--- src/rtl/des_pkg.sv ---
// Shared DES constants, widths and FSM state type for the S-box feeder.
// Tables hold 1-based DES bit numbers (DES bit 1 = MSB of the vector).
package des_pkg;

    localparam int unsigned R_W   = 32;
    localparam int unsigned K_W   = 48;
    localparam int unsigned GRP_W = 6;
    localparam int unsigned NIB_W = 4;

    localparam int unsigned E_TABLE [K_W] = '{
        32,  1,  2,  3,  4,  5,
         4,  5,  6,  7,  8,  9,
         8,  9, 10, 11, 12, 13,
        12, 13, 14, 15, 16, 17,
        16, 17, 18, 19, 20, 21,
        20, 21, 22, 23, 24, 25,
        24, 25, 26, 27, 28, 29,
        28, 29, 30, 31, 32,  1
    };

    localparam int unsigned P_TABLE [R_W] = '{
        16,  7, 20, 21, 29, 12, 28, 17,
         1, 15, 23, 26,  5, 18, 31, 10,
         2,  8, 24, 14, 32, 27,  3,  9,
        19, 13, 30,  6, 22, 11,  4, 25
    };

    typedef enum logic [1:0] {
        IDLE,
        ISSUE,
        DRAIN,
        DONE
    } fsm_e;

    function automatic logic [R_W-1:0] p_perm(input logic [R_W-1:0] s);
        logic [R_W-1:0] p;
        p = '0;
        for (int i = 0; i < R_W; i++) begin
            p[R_W-1-i] = s[R_W-P_TABLE[i]];
        end
        return p;
    endfunction

endpackage

--- src/rtl/des_expand.sv ---
// Combinational DES E expansion, 32-bit R half to 48 bits.
module des_expand
    import des_pkg::*;
(
    input  logic [R_W-1:0] r_i,
    output logic [K_W-1:0] e_o
);

    always_comb begin
        e_o = '0;
        for (int i = 0; i < K_W; i++) begin
            e_o[K_W-1-i] = r_i[R_W-E_TABLE[i]];
        end
    end

endmodule

--- src/rtl/des_sbox_feeder.sv ---
// Sequential DES f-function front end: serialises E(R)^K to a shared S-box bank.
// Define DES_FEEDER_PPERM_EN to apply the P permutation to f_out.
module des_sbox_feeder
    import des_pkg::*;
#(
    parameter int unsigned PIPE_SBOX = 0,
    parameter int unsigned IDX_W     = 3
) (
    input  logic             clk,
    input  logic             rst,
    input  logic             in_valid,
    output logic             in_ready,
    input  logic [R_W-1:0]   r_half,
    input  logic [K_W-1:0]   subkey,
    output logic [IDX_W-1:0] sbox_idx,
    output logic [GRP_W-1:0] sbox_in,
    input  logic [NIB_W-1:0] sbox_out,
    output logic             out_valid,
    input  logic             out_ready,
    output logic [R_W-1:0]   f_out
);

    localparam logic [IDX_W-1:0] LAST_IDX = {IDX_W{1'b1}};

    fsm_e             state_q, state_d;
    logic [K_W-1:0]   x_q, x_d;
    logic [K_W-1:0]   e_r, x_new;
    logic [IDX_W-1:0] idx_q, idx_d;
    logic [IDX_W-1:0] sbox_idx_q, sbox_idx_d;
    logic [GRP_W-1:0] sbox_in_q, sbox_in_d;
    logic [R_W-1:0]   col_q, col_d;
    logic             cap_en;
    logic [IDX_W-1:0] cap_slot;

    des_expand u_expand (
        .r_i (r_half),
        .e_o (e_r)
    );

    assign x_new = e_r ^ subkey;

    function automatic logic [GRP_W-1:0] grp_sel(input logic [K_W-1:0]   x,
                                                 input logic [IDX_W-1:0] k);
        return x[K_W-1-GRP_W*k -: GRP_W];
    endfunction

    always_comb begin
        state_d    = state_q;
        x_d        = x_q;
        idx_d      = idx_q;
        sbox_idx_d = sbox_idx_q;
        sbox_in_d  = sbox_in_q;
        col_d      = col_q;
        cap_en     = 1'b0;
        cap_slot   = idx_q;

        unique case (state_q)
            IDLE: begin
                if (in_valid) begin
                    // Group 0 is presented in the first ISSUE cycle.
                    x_d        = x_new;
                    idx_d      = '0;
                    sbox_idx_d = '0;
                    sbox_in_d  = grp_sel(x_new, '0);
                    state_d    = ISSUE;
                end
            end
            ISSUE: begin
                if (PIPE_SBOX == 0) begin
                    cap_en   = 1'b1;
                    cap_slot = idx_q;
                end else if (idx_q != '0) begin
                    cap_en   = 1'b1;
                    cap_slot = idx_q - 1'b1;
                end
                if (idx_q == LAST_IDX) begin
                    state_d = (PIPE_SBOX == 0) ? DONE : DRAIN;
                end else begin
                    idx_d      = idx_q + 1'b1;
                    sbox_idx_d = idx_q + 1'b1;
                    sbox_in_d  = grp_sel(x_q, idx_q + 1'b1);
                end
            end
            DRAIN: begin
                cap_en   = 1'b1;
                cap_slot = LAST_IDX;
                state_d  = DONE;
            end
            DONE: begin
                if (out_ready) begin
                    state_d = IDLE;
                end
            end
            default: state_d = IDLE;
        endcase

        if (cap_en) begin
            col_d[R_W-1-NIB_W*cap_slot -: NIB_W] = sbox_out;
        end
    end

    always_ff @(posedge clk) begin
        if (rst) begin
            state_q    <= IDLE;
            x_q        <= '0;
            idx_q      <= '0;
            sbox_idx_q <= '0;
            sbox_in_q  <= '0;
            col_q      <= '0;
        end else begin
            state_q    <= state_d;
            x_q        <= x_d;
            idx_q      <= idx_d;
            sbox_idx_q <= sbox_idx_d;
            sbox_in_q  <= sbox_in_d;
            col_q      <= col_d;
        end
    end

    assign in_ready  = (state_q == IDLE);
    assign out_valid = (state_q == DONE);
    assign sbox_idx  = sbox_idx_q;
    assign sbox_in   = sbox_in_q;

`ifdef DES_FEEDER_PPERM_EN
    assign f_out = p_perm(col_q);
`else
    assign f_out = col_q;
`endif

endmodule

--- config.mk ---
export PLATFORM = ihp-sg13g2
export DESIGN_NAME = des_sbox_feeder
export DESIGN_NICKNAME = d
export VERILOG_FILES = /design/src/rtl/des_pkg.sv /design/src/rtl/des_expand.sv /design/src/rtl/des_sbox_feeder.sv
export SDC_FILE = /design/constraint.sdc
export NUM_CORES = 1
export LEC_CHECK = 0
export ABC_AREA = 1
export BUFFER_PORTS_ARGS = -buffer_cell sg13g2_buf_4
export CORE_ASPECT_RATIO = 0.5
export CORE_MARGIN = 20
export CORE_UTILIZATION = 59
export DETAILED_ROUTE_END_ITERATION = 10
export PLACE_DENSITY_LB_ADDON = 0.25
export SYNTH_ARGS = -nofsm -noshare
export SYNTH_HDL_FRONTEND = slang
export SYNTH_HIERARCHICAL = 1
export SYNTH_SLANG_ARGS = --single-unit
--- constraint.sdc ---
create_clock -name clk -period 1.8 [get_ports clk]
set_clock_uncertainty 0.2 [all_clocks]
set_input_delay 0.09 -clock clk [delete_from_list [all_inputs] [get_ports clk]]
set_output_delay 0.09 -clock clk [all_outputs]
set_load 0.01 [all_outputs]
==> metrics.cfg, run 1 <==
[run_status]
outcome = complete, but fails checks
failed_checks = max-fanout violations

[finish]
multi_input_area_um2 = 3650
fillerInstances = 234
nets = 1047
final_area_um2 = 14000
final_cell_mix = buf_4, dlygate4sd3_1, tiehi
layout-drive-gt1-share = 0.177
layout_commonest_cell = buf_4
num_antenna_cells = 0
utilization = 0.949
register_area_um2 = 4460
syn2layout_area_growth_pct = 50.6
fin_cells = 962

[place]
dp_hpwl_mm = 16.3
dpl_cell_area_um2 = 11500
dp.cells = 833
place_congestion = 0.537
io_buffers = 130
preCtsSetupSlack_ns = 0.271

[worst_setup_path]
crit_chain = nand2_2, buf_1, inv_2, nand3_1, nand2_1, a21oi_1, dlygate4sd3_1
reg2reg_from = state_q[0]$_SDFFE_PP0P_
critical_path_class = flip-flop to flip-flop
critical_path.max_stage_delay_ns = 0.38
r2r-end = f_out[10]$_SDFFE_PP0P_
crit_required_ns = 1.79
crit_start = state_q[0]$_SDFFE_PP0P_
r2r_slack_ns = 0.05
worst_path_max_delay_cell = dlygate4sd3_1
cp.depth = 7
arrival_ns = 1.74
cp_top_family = buffers and inverters
cp-start-kind = flip-flop
end_kind = flip-flop
endpoint = f_out[10]$_SDFFE_PP0P_
crit_fanout = 7
crit_buf_inv = 3
reg2reg_depth = 7

[power]
ir_drop_mv = 7.80
swShare = 0.195
clkPwrFrac = 0.346
p_leak_nw = 227
pwr-share-seq = 0.508
power_density_nw_per_um2 = 414
comb_power_share = 0.146
power.switching_mw = 1.13
internal_power_mw = 4.65

[synthesis]
synth_comb_area_leader = compound AO/OA/AOI/OAI gates
ys_ff_latch = 91
netlist_instances = 647
synthXorXnorAreaFrac = 0.0751
ys_types = 27
muxShareOfSynthArea = 0
synth_compound_gate_area_share = 0.178
ys_warn_count = 4
post_synth_and_or_nand_nor_area_fraction = 0.140
avgSynthCellArea_um2 = 14.3
seq_area_frac_synth = 0.480
synthesis.area_um2 = 9280

[clock_tree]
cts_buffers = 17
cts_root_buffer = buf_8
clkTransAtPathRegs_ns = 0.03
htree_levels = 4
cts_tree = built
cts.sinks = 91
insertion_delay_ns = 0.30
cts_buffer_depth = 2

[routing]
wl_metal4_mm = 3.49
avgRoutedWirePerCell_um = 32.0
via_per_inst = 6.35
drc = 0
routed-wl-metal3_mm = 12.2
ant_nets = 0
routed_wl_mm = 30.8
drtPass1Iterations = 4
metal2Wirelength_mm = 15.0
initialDrtViolationCount = 526
vias = 6111

[sta]
setup_viol = 0
finalCriticalPeriod_ns = 1.75
tightest_slew_ns = 0.277
hold_viol = 0
setup_ws_ns = 0.0499
slew_headroom = 0.889
finalMaxSlewViolations = 0
tns_ns = 0
max_freq_ghz = 0.571
rsz0062_at_grt = false
drv_fanout = 1
finalCritPeriodShare = 0.972

[die]
dieArea_um2 = 28000
core_um2 = 14700
tapCellCount = 0
start_util = 0.630
rows = 22
die_h_um = 129
pin_count = 131
die_w_um = 217

[worst_hold_path]
hold_path.class = flip-flop to flip-flop

[global_routing]
grt_max_degree = 17
grt_pass1_wl_mm = 46.5
gr-total-overflow = 0
grt_pass1_vias = 6055
antenna_found_initial = 0
grt_use_total = 0.149

[flow_run]
drv_cap = 0

## kinds of logic (layout without fill, tap and decap cells)
kind of cell | Yosys count | count (layout)
AND/OR/NAND/NOR | 167 | 167
AO/OA/AOI/OAI | 178 | 178
XOR/XNOR | 48 | 48
buffers and inverters | 162 | 387
other | 1 | 91
flip-flops | 91 | 91
## cells in the mapped netlist
cell type / instances / area, um2
dfrbpq_1: 91 / 4460
a21oi_1: 86 / 780
nand2_1: 84 / 610
inv_1: 77 / 419
o21ai_1: 77 / 699
buf_1: 61 / 443
nor2_1: 51 / 370
xor2_1: 47 / 682
nand3_1: 13 / 118
a22oi_1: 12 / 130
buf_2: 10 / 90.7
nor2_2: 7 / 76.2
buf_8: 5 / 118
inv_2: 4 / 29.0
nand2_2: 4 / 43.5
nor2b_1: 3 / 27.2
a21oi_2: 2 / 29.0
buf_4: 2 / 29.0
inv_4: 2 / 21.8
nand2b_1: 2 / 18.1
a21o_1: 1 / 12.7
and2_1: 1 / 9.07
inv_8: 1 / 18.1
nor3_1: 1 / 9.07
nor3_2: 1 / 16.3
tiehi: 1 / 7.26
xnor2_1: 1 / 14.5
## cell type report
| type | instances | share of cell area |
|---|---|---|
| Sequential cell | 91 | 0.319 |
| Tie cell | 91 | 0.0473 |
| Clock buffer | 17 | 0.0536 |
| Timing Repair Buffer | 281 | 0.282 |
| Multi-Input combinational cell | 393 | 0.261 |
| Inverter | 84 | 0.0351 |
| Clock inverter | 5 | 0.00195 |
## metal layers
metal / part of all wire / GRT usage
Metal5: 0.0039 / 0.000368
Metal4: 0.11 / 0.0229
Metal3: 0.40 / 0.207
Metal2: 0.49 / 0.395
## sequential cells by signal (all words and copies together) (netlist names)
register	count
x_q	48
state_q	2
sbox_idx	3
sbox_in	6
f_out	32
## metrics by stage
stage,power [mW],hold WS [ns]
6_report,5.78,0.0898
5_1_grt,5.92,0.0787
4_1_cts,5.65,0.0832
3_5_place_dp,3.49,0.0315
3_3_place_gp,3.47,0.0337
2_1_floorplan,3.27,0.0280
## repair_timing
item | in CTS | in global routing
hold buffers | 106 | 0
hold endpoints to repair | 87 | 0
setup buffers | 0 | 1
setup endpoints to repair | 0 | 2
resized for setup | 0 | 2
## worst min-delay path, cell delays in order, from the launching register on
cell	delay (ns)
dfrbpq_1	0.18
inv_1	0.03
a21oi_1	0.05
## worst min path at each step
stage | startpoint | endpoint | slack (ns) | cells past startpoint
finish | f_out[30]$_SDFFE_PP0P_ | f_out[30]$_SDFFE_PP0P_ | 0.09 | 2
detailed placement | rst | f_out[11]$_SDFFE_PP0P_ | 0.03 | 2
global placement | rst | f_out[11]$_SDFFE_PP0P_ | 0.03 | 2
global route | rst | f_out[11]$_SDFFE_PP0P_ | 0.08 | 3
CTS | rst | f_out[11]$_SDFFE_PP0P_ | 0.08 | 3
floorplan | sbox_out[0] | f_out[0]$_SDFFE_PP0P_ | 0.03 | 2
## power groups by stage
stage | sequential [mW] | clock (mW) | combinational (mW)
final | 2.94 | 2.00 | 0.844
after global routing | 2.94 | 2.08 | 0.892
after CTS | 2.93 | 1.98 | 0.747
after detailed placement | 2.95 | 0 | 0.540
after global placement | 2.95 | 0 | 0.526
after floorplan | 2.94 | 0 | 0.329
No activity file was read; power rests on OpenSTA's default activity.
==> inputs of run 2 (changes only) <==
==> constraint.sdc (replaced) <==
create_clock -name clk -period 1.8 [get_ports clk]
set_clock_uncertainty 0.2 [all_clocks]
set_input_delay 0.27 -clock clk [delete_from_list [all_inputs] [get_ports clk]]
set_output_delay 0.27 -clock clk [all_outputs]
set_load 0.01 [all_outputs]
==> run 2 against run 1 <==
Clock power is essentially flat. Clock-buffer cell count is the same. Critical endpoint is now f_out[15]$_SDFFE_PP0P_. Sequential share of layout area grew 4.1 points. Die area is the same. The run still ends with max-fanout violations unresolved. Flip-flop and latch count is the same. Design area shrank 11%. Largest cell class unchanged. Fmax grew 12%. Register-to-register slack gained 0.18 ns. Setup slack gained 0.18 ns. Total power shrank 5.3%.
==> metrics.cfg, run 2 (synthesis results as in run 1) <==
[sta]
tns_ns = 0  ; unchanged
rsz0062_at_grt = false
max_freq_ghz = 0.637  ; +12%
hold_viol = 0  ; unchanged
tightest_slew_ns = 0.275  ; -0.00187 ns
finalMaxSlewViolations = 0  ; unchanged
finalCriticalPeriod_ns = 1.57  ; -0.181 ns
setup_ws_ns = 0.231  ; +0.181 ns
finalCritPeriodShare = 0.872  ; -0.101
drv_fanout = 1  ; unchanged
slew_headroom = 0.890  ; about the same
setup_viol = 0  ; unchanged

[finish]
num_antenna_cells = 0  ; unchanged
layout-drive-gt1-share = 0.196  ; +0.0189
nets = 954  ; -8.9%
layout_commonest_cell = buf_4
final_cell_mix = buf_4, dfrbpq_1, tiehi
largest_register_ffs = 48  ; unchanged
syn2layout_area_growth_pct = 33.5
regMostFlops = x_q
register_area_um2 = 4460  ; about the same
fillerInstances = 516  ; +120%
multi_input_area_um2 = 3650  ; unchanged

[clock_tree]
cts_buffer_depth = 2  ; unchanged
cts_buffers = 17  ; unchanged
clkTransAtPathRegs_ns = 0.03  ; about the same
insertion_delay_ns = 0.30  ; about the same
cts_tree = built
cts_setup_buffers = 0  ; unchanged
cts.sinks = 91  ; unchanged
cts_root_buffer = buf_8
htree_levels = 4  ; unchanged

[routing]
metal2Wirelength_mm = 11.3  ; -25%
ant_nets = 0  ; unchanged
routed-wl-metal3_mm = 9.35  ; -23%
drc = 0  ; unchanged
wl_metal4_mm = 1.31  ; -63%
initialDrtViolationCount = 344  ; -35%
vias = 4789  ; -22%
routed_wl_mm = 21.9  ; -29%
drtPass1Iterations = 5  ; +1
avgRoutedWirePerCell_um = 25.2  ; -21%
via_per_inst = 5.51  ; -13%

[worst_setup_path]
crit_chain = buf_1, nor2_2, nand2_1, nor2_1, nand2_1, a21oi_1
worst_path_max_delay_cell = nor2_2
crit_buf_inv = 1  ; -2
cp_top_family = simple AND/OR/NAND/NOR gates
arrival_ns = 1.53  ; -0.21 ns
crit_fanout = 8  ; +1
cp-start-kind = flip-flop
reg2reg_depth = 6  ; -1
crit_path_frequent_cell = nand2_1
critical_path_class = flip-flop to flip-flop
r2r_slack_ns = 0.23  ; +0.18 ns
cp.depth = 6  ; -1
crit_required_ns = 1.76  ; -0.03 ns
end_kind = flip-flop
critical_path.max_stage_delay_ns = 0.23  ; -0.15 ns

[place]
dp_hpwl_mm = 16.8  ; +2.6%
preCtsSetupSlack_ns = 0.347  ; +0.0763 ns
io_buffers = 130  ; unchanged
place_congestion = 0.537  ; +0.13%

[run_status]
outcome = complete, but fails checks
failed_checks = max-fanout violations

[global_routing]
grt_pass1_wl_mm = 33.7  ; -27%
grt_use_total = 0.106  ; -0.0423
gr-total-overflow = 0  ; unchanged
antenna_found_initial = 0  ; unchanged
grt_max_degree = 17  ; unchanged
grt_pass1_vias = 4887  ; -19%

[power]
p_leak_nw = 255  ; +12%
comb_power_share = 0.106  ; -0.040
ir_drop_mv = 10.4  ; +33%
clkPwrFrac = 0.360  ; +0.014
internal_power_mw = 4.48  ; -3.6%
power_density_nw_per_um2 = 442  ; +6.9%
power.switching_mw = 0.996  ; -12%
swShare = 0.182  ; -0.0137
pwr-share-seq = 0.535  ; +0.027

[die]
dieArea_um2 = 28000  ; unchanged
pin_count = 131  ; unchanged
tapCellCount = 0  ; unchanged
core_um2 = 14700  ; unchanged
rows = 22  ; unchanged
die_w_um = 217  ; unchanged
start_util = 0.630  ; unchanged
die_h_um = 129  ; unchanged

[worst_hold_path]
hold_path.class = primary input to flip-flop
worstHoldPathCells = 4  ; +2

[flow_run]
drv_cap = 0  ; unchanged

[run 2: cell types whose count changed in the layout (fill, tap and decap cells not counted), sizes merged]
cell         previous run  this run
dlygate4sd3           106         5
buf                   192       200
[run 2: routing by layer]
layer | GRT usage | vias up | part of all wire
Metal5 | 0 | - | 0
Metal2 | 0.275 | 2133 | 0.51
Metal1 | - | 2443 | -
Metal4 | 0.00679 | 0 | 0.059
Metal3 | 0.161 | 213 | 0.43
[run 2: path summary, 6_finish.rpt]
kind | end | startpoint
worst max-delay path | f_out[15]$_SDFFE_PP0P_ | sbox_idx[0]$_SDFFE_PP0P_
worst min-delay path | x_q[43]$_SDFFE_PP0P_ | subkey[43]
worst max register to register | f_out[15]$_SDFFE_PP0P_ | sbox_idx[0]$_SDFFE_PP0P_
worst min register to register | x_q[17]$_SDFFE_PP0P_ | x_q[17]$_SDFFE_PP0P_
[run 2: tightest hold or removal path: cells and delay by family]
kind / cells / cell delay, ns
xor+xnor: 1 / 0.05
buf+inv: 2 / 0.11
compound gates: 1 / 0.06
[run 2: power groups by stage]
stage	sequential, mW	clock [mW]	combinational [mW]
after floorplan	2.94	0	0.329
after global placement	2.95	0	0.533
after detailed placement	2.95	0	0.550
after CTS	2.93	1.98	0.567
after global routing	2.94	2.06	0.636
final	2.93	1.97	0.580
[run 2: layout make-up]
type,instances,area share
flip-flops and latches,91,0.360
multi-input cells,393,0.294
repair buffers,188,0.191
clock buffers,17,0.0605
tie cells,91,0.0533
inverters,84,0.0394
clock inverters,5,0.00220
[run 2: per-stage QoR]
stage          area [um2]  std cells  hold slack [ns]  total power, mW  utilization
2_1_floorplan        9930        737           0.0660             3.27            -
3_5_place_dp        11500        842           0.0800             3.50        0.783
4_1_cts             12400        869           0.0159             5.47        0.841
3_3_place_gp        11500        842           0.0785             3.48        0.783
5_1_grt             12400        869           0.0287             5.63        0.841
6_report            12400        869           0.0295             5.48        0.841
[run 2: repair_timing]
action / in CTS / in global routing
endpoints found under the setup margin: 0 / 0
hold buffers: 5 / 0
gates resized for setup: 0 / 0
hold endpoints to repair: 10 / 0
==> inputs of run 3 (changes only) <==
--- a/config.mk
+++ b/config.mk
@@ -9,7 +9,7 @@
 export BUFFER_PORTS_ARGS = -buffer_cell sg13g2_buf_4
 export CORE_ASPECT_RATIO = 0.5
 export CORE_MARGIN = 20
-export CORE_UTILIZATION = 59
+export CORE_UTILIZATION = 50
 export DETAILED_ROUTE_END_ITERATION = 10
 export PLACE_DENSITY_LB_ADDON = 0.25
 export SYNTH_ARGS = -nofsm -noshare
==> constraint.sdc (replaced) <==
create_clock -name clk -period 1.4 [get_ports clk]
set_clock_uncertainty 0.2 [all_clocks]
set_input_delay 0.21 -clock clk [delete_from_list [all_inputs] [get_ports clk]]
set_output_delay 0.21 -clock clk [all_outputs]
set_load 0.01 [all_outputs]
==> run 3 against run 2 <==
The run still ends with max-fanout violations unresolved. Hold slack worse by 0.025 ns. Setup slack worse by 0.23 ns. Die area is 13% higher. Register-to-register slack worse by 0.17 ns. Largest power group unchanged. Design area is 12% higher. Clock-buffer cell count stayed put. Non-clock buffer count is 84 higher. Critical endpoint is now x_q[36]$_SDFFE_PP0P_.
==> metrics.cfg, run 3 (synthesis results as in run 1) <==
[run_status]
outcome = complete, but fails checks
failed_checks = max-fanout violations

[finish]
regMostFlops = x_q
largest_register_ffs = 48  ; unchanged
nets = 1038  ; +8.8%
final_cell_mix = buf_4, tiehi, dfrbpq_1
register_area_um2 = 4460  ; about the same
multi_input_area_um2 = 3650  ; unchanged
fin_cells = 953  ; +9.7%
syn2layout_area_growth_pct = 49.4
layout-drive-gt1-share = 0.198  ; +0.00269
fillerInstances = 683  ; +32%
layout_commonest_cell = buf_4
final_area_um2 = 13900  ; +12%
num_antenna_cells = 0  ; unchanged
utilization = 0.794  ; -0.0472

[worst_setup_path]
r2r-end = sbox_in[2]$_SDFFE_PP0P_
crit_chain = dlygate4sd3_1, buf_4, xor2_1, dlygate4sd3_1, o21ai_1, a21oi_1
end_kind = flip-flop
r2r_slack_ns = 0.06  ; -0.17 ns
cp-start-kind = primary input
worst_path_max_delay_cell = dlygate4sd3_1
arrival_ns = 1.37  ; -0.16 ns
reg2reg_from = sbox_idx[2]$_SDFFE_PP0P_
reg2reg_depth = 8  ; +2
critical_path.max_stage_delay_ns = 0.39  ; +0.16 ns
crit_path_frequent_cell = dlygate4sd3_1
crit_required_ns = 1.37  ; -0.39 ns
critical_path_class = primary input to flip-flop
crit_fanout = 1  ; -7

[sta]
tightest_slew_ns = 0.204  ; -0.0716 ns
max_freq_ghz = 0.716
slew_headroom = 0.919  ; +0.0285
tns_ns = 0  ; unchanged
finalMaxSlewViolations = 0  ; unchanged
finalCriticalPeriod_ns = 1.40
setup_ws_ns = 0.00425  ; -0.227 ns
setup_viol = 0  ; unchanged
finalCritPeriodShare = 0.997
drv_fanout = 1  ; unchanged
hold_viol = 0  ; unchanged

[worst_hold_path]
worstHoldPathCells = 4  ; unchanged
hold_path.class = primary input to flip-flop
hold_end = x_q[29]$_SDFFE_PP0P_
hold_path.startpoint = subkey[29]

[clock_tree]
cts_buffer_depth = 2  ; unchanged
clkTransAtPathRegs_ns = 0.03  ; about the same
insertion_delay_ns = 0.30  ; about the same
cts_root_buffer = buf_8
htree_levels = 4  ; unchanged
cts_tree = built
cts.sinks = 91  ; unchanged
cts_buffers = 17  ; unchanged

[power]
internal_power_mw = 5.96  ; +33%
p_leak_nw = 360  ; +41%
power_density_nw_per_um2 = 523  ; +18%
clkPwrFrac = 0.348  ; -0.012
comb_power_share = 0.132  ; +0.026
ir_drop_mv = 20.7  ; +99%
pwr-share-seq = 0.519  ; -0.016
swShare = 0.179  ; -0.00288
power.switching_mw = 1.30  ; +30%

[routing]
drtPass1Iterations = 5  ; unchanged
ant_nets = 0  ; unchanged
routed_wl_mm = 22.5  ; +2.7%
initialDrtViolationCount = 267  ; -22%
drc = 0  ; unchanged
via_per_inst = 5.20  ; -5.6%
avgRoutedWirePerCell_um = 23.6  ; -6.3%
vias = 4958  ; +3.5%

[place]
dp.cells = 844  ; +0.24%
dp_hpwl_mm = 16.6  ; -1.2%
preCtsSetupSlack_ns = 0.0840  ; -0.263 ns
place_congestion = 0.550  ; +2.3%
dpl_cell_area_um2 = 11700  ; +1.4%
io_buffers = 130  ; unchanged

[global_routing]
grt_use_total = 0.0962  ; -0.0102
grt_pass1_vias = 5181  ; +6.0%
gr-total-overflow = 0  ; unchanged
grt_pass1_wl_mm = 34.9  ; +3.6%
grt_max_degree = 17  ; unchanged
antenna_found_initial = 0  ; unchanged

[die]
die_h_um = 136  ; +5.9%
core_um2 = 17500  ; +19%
start_util = 0.531  ; -0.0986
tapCellCount = 0  ; unchanged
pin_count = 131  ; unchanged
die_w_um = 233  ; +7.0%
rows = 24  ; +9.1%
dieArea_um2 = 31700  ; +13%

[flow_run]
drv_cap = 0  ; unchanged

==> run 3: power by group through the flow <==
| stage | sequential, mW | combinational [mW] | clock (mW) |
|---|---|---|---|
| global placement | 3.79 | 0.710 | 0 |
| CTS | 3.77 | 0.932 | 2.56 |
| floorplan | 3.78 | 0.423 | 0 |
| detailed placement | 3.80 | 0.725 | 0 |
| global route | 3.78 | 1.04 | 2.64 |
| finish | 3.77 | 0.960 | 2.53 |
==> run 3: layer usage <==
metal	GRT usage	wire length (um)	up-vias
Metal1	-	-	2619
Metal3	0.142	9250	129
Metal5	0	13	-
Metal4	0.000290	541	2
Metal2	0.259	12700	2208
==> run 3: layout make-up <==
| cell class | count | area share |
|---|---|---|
| timing repair buffer | 272 | 0.276 |
| inverter | 84 | 0.0352 |
| multi-input combinational | 393 | 0.263 |
| sequential | 91 | 0.322 |
| clock buffer | 17 | 0.0540 |
| clock inverter | 5 | 0.00196 |
| tie | 91 | 0.0476 |
==> run 3: worst max-delay path: cells and delay by family <==
family,cells,cell delay [ns]
buffers and inverters,3,0.84
AOI/OAI and AO/OA,2,0.23
xor gates and xnor gates,1,0.09
==> run 3: worst max path at each step <==
stage / to / slack, ns / from / cells after the start
floorplan: sbox_in[1]$_SDFFE_PP0P_ / 0.23 / sbox_idx[0]$_SDFFE_PP0P_ / 10
global placement: sbox_in[3]$_SDFFE_PP0P_ / 0.13 / state_q[0]$_SDFFE_PP0P_ / 8
detailed placement: sbox_in[3]$_SDFFE_PP0P_ / 0.08 / state_q[0]$_SDFFE_PP0P_ / 8
CTS: sbox_in[1]$_SDFFE_PP0P_ / 0.05 / subkey[43] / 8
global route: sbox_in[3]$_SDFFE_PP0P_ / -0.008 / state_q[0]$_SDFFE_PP0P_ / 9
finish: x_q[36]$_SDFFE_PP0P_ / 0.004 / subkey[36] / 6
==> run 3: per-stage QoR <==
step	hold WS, ns	power, mW
after CTS	0.000635	7.25
final	0.00402	7.25
after global placement	0.0792	4.50
after detailed placement	0.0820	4.52
after floorplan	0.0660	4.20
after global routing	0.000125	7.46
==> run 3: what timing repair did <==
action | 4_1_cts | 5_1_grt
resized for setup | 0 | 2
hold buffers | 84 | 0
endpoints found under the hold margin | 61 | 0
setup buffers | 0 | 3
setup endpoints to repair | 0 | 6
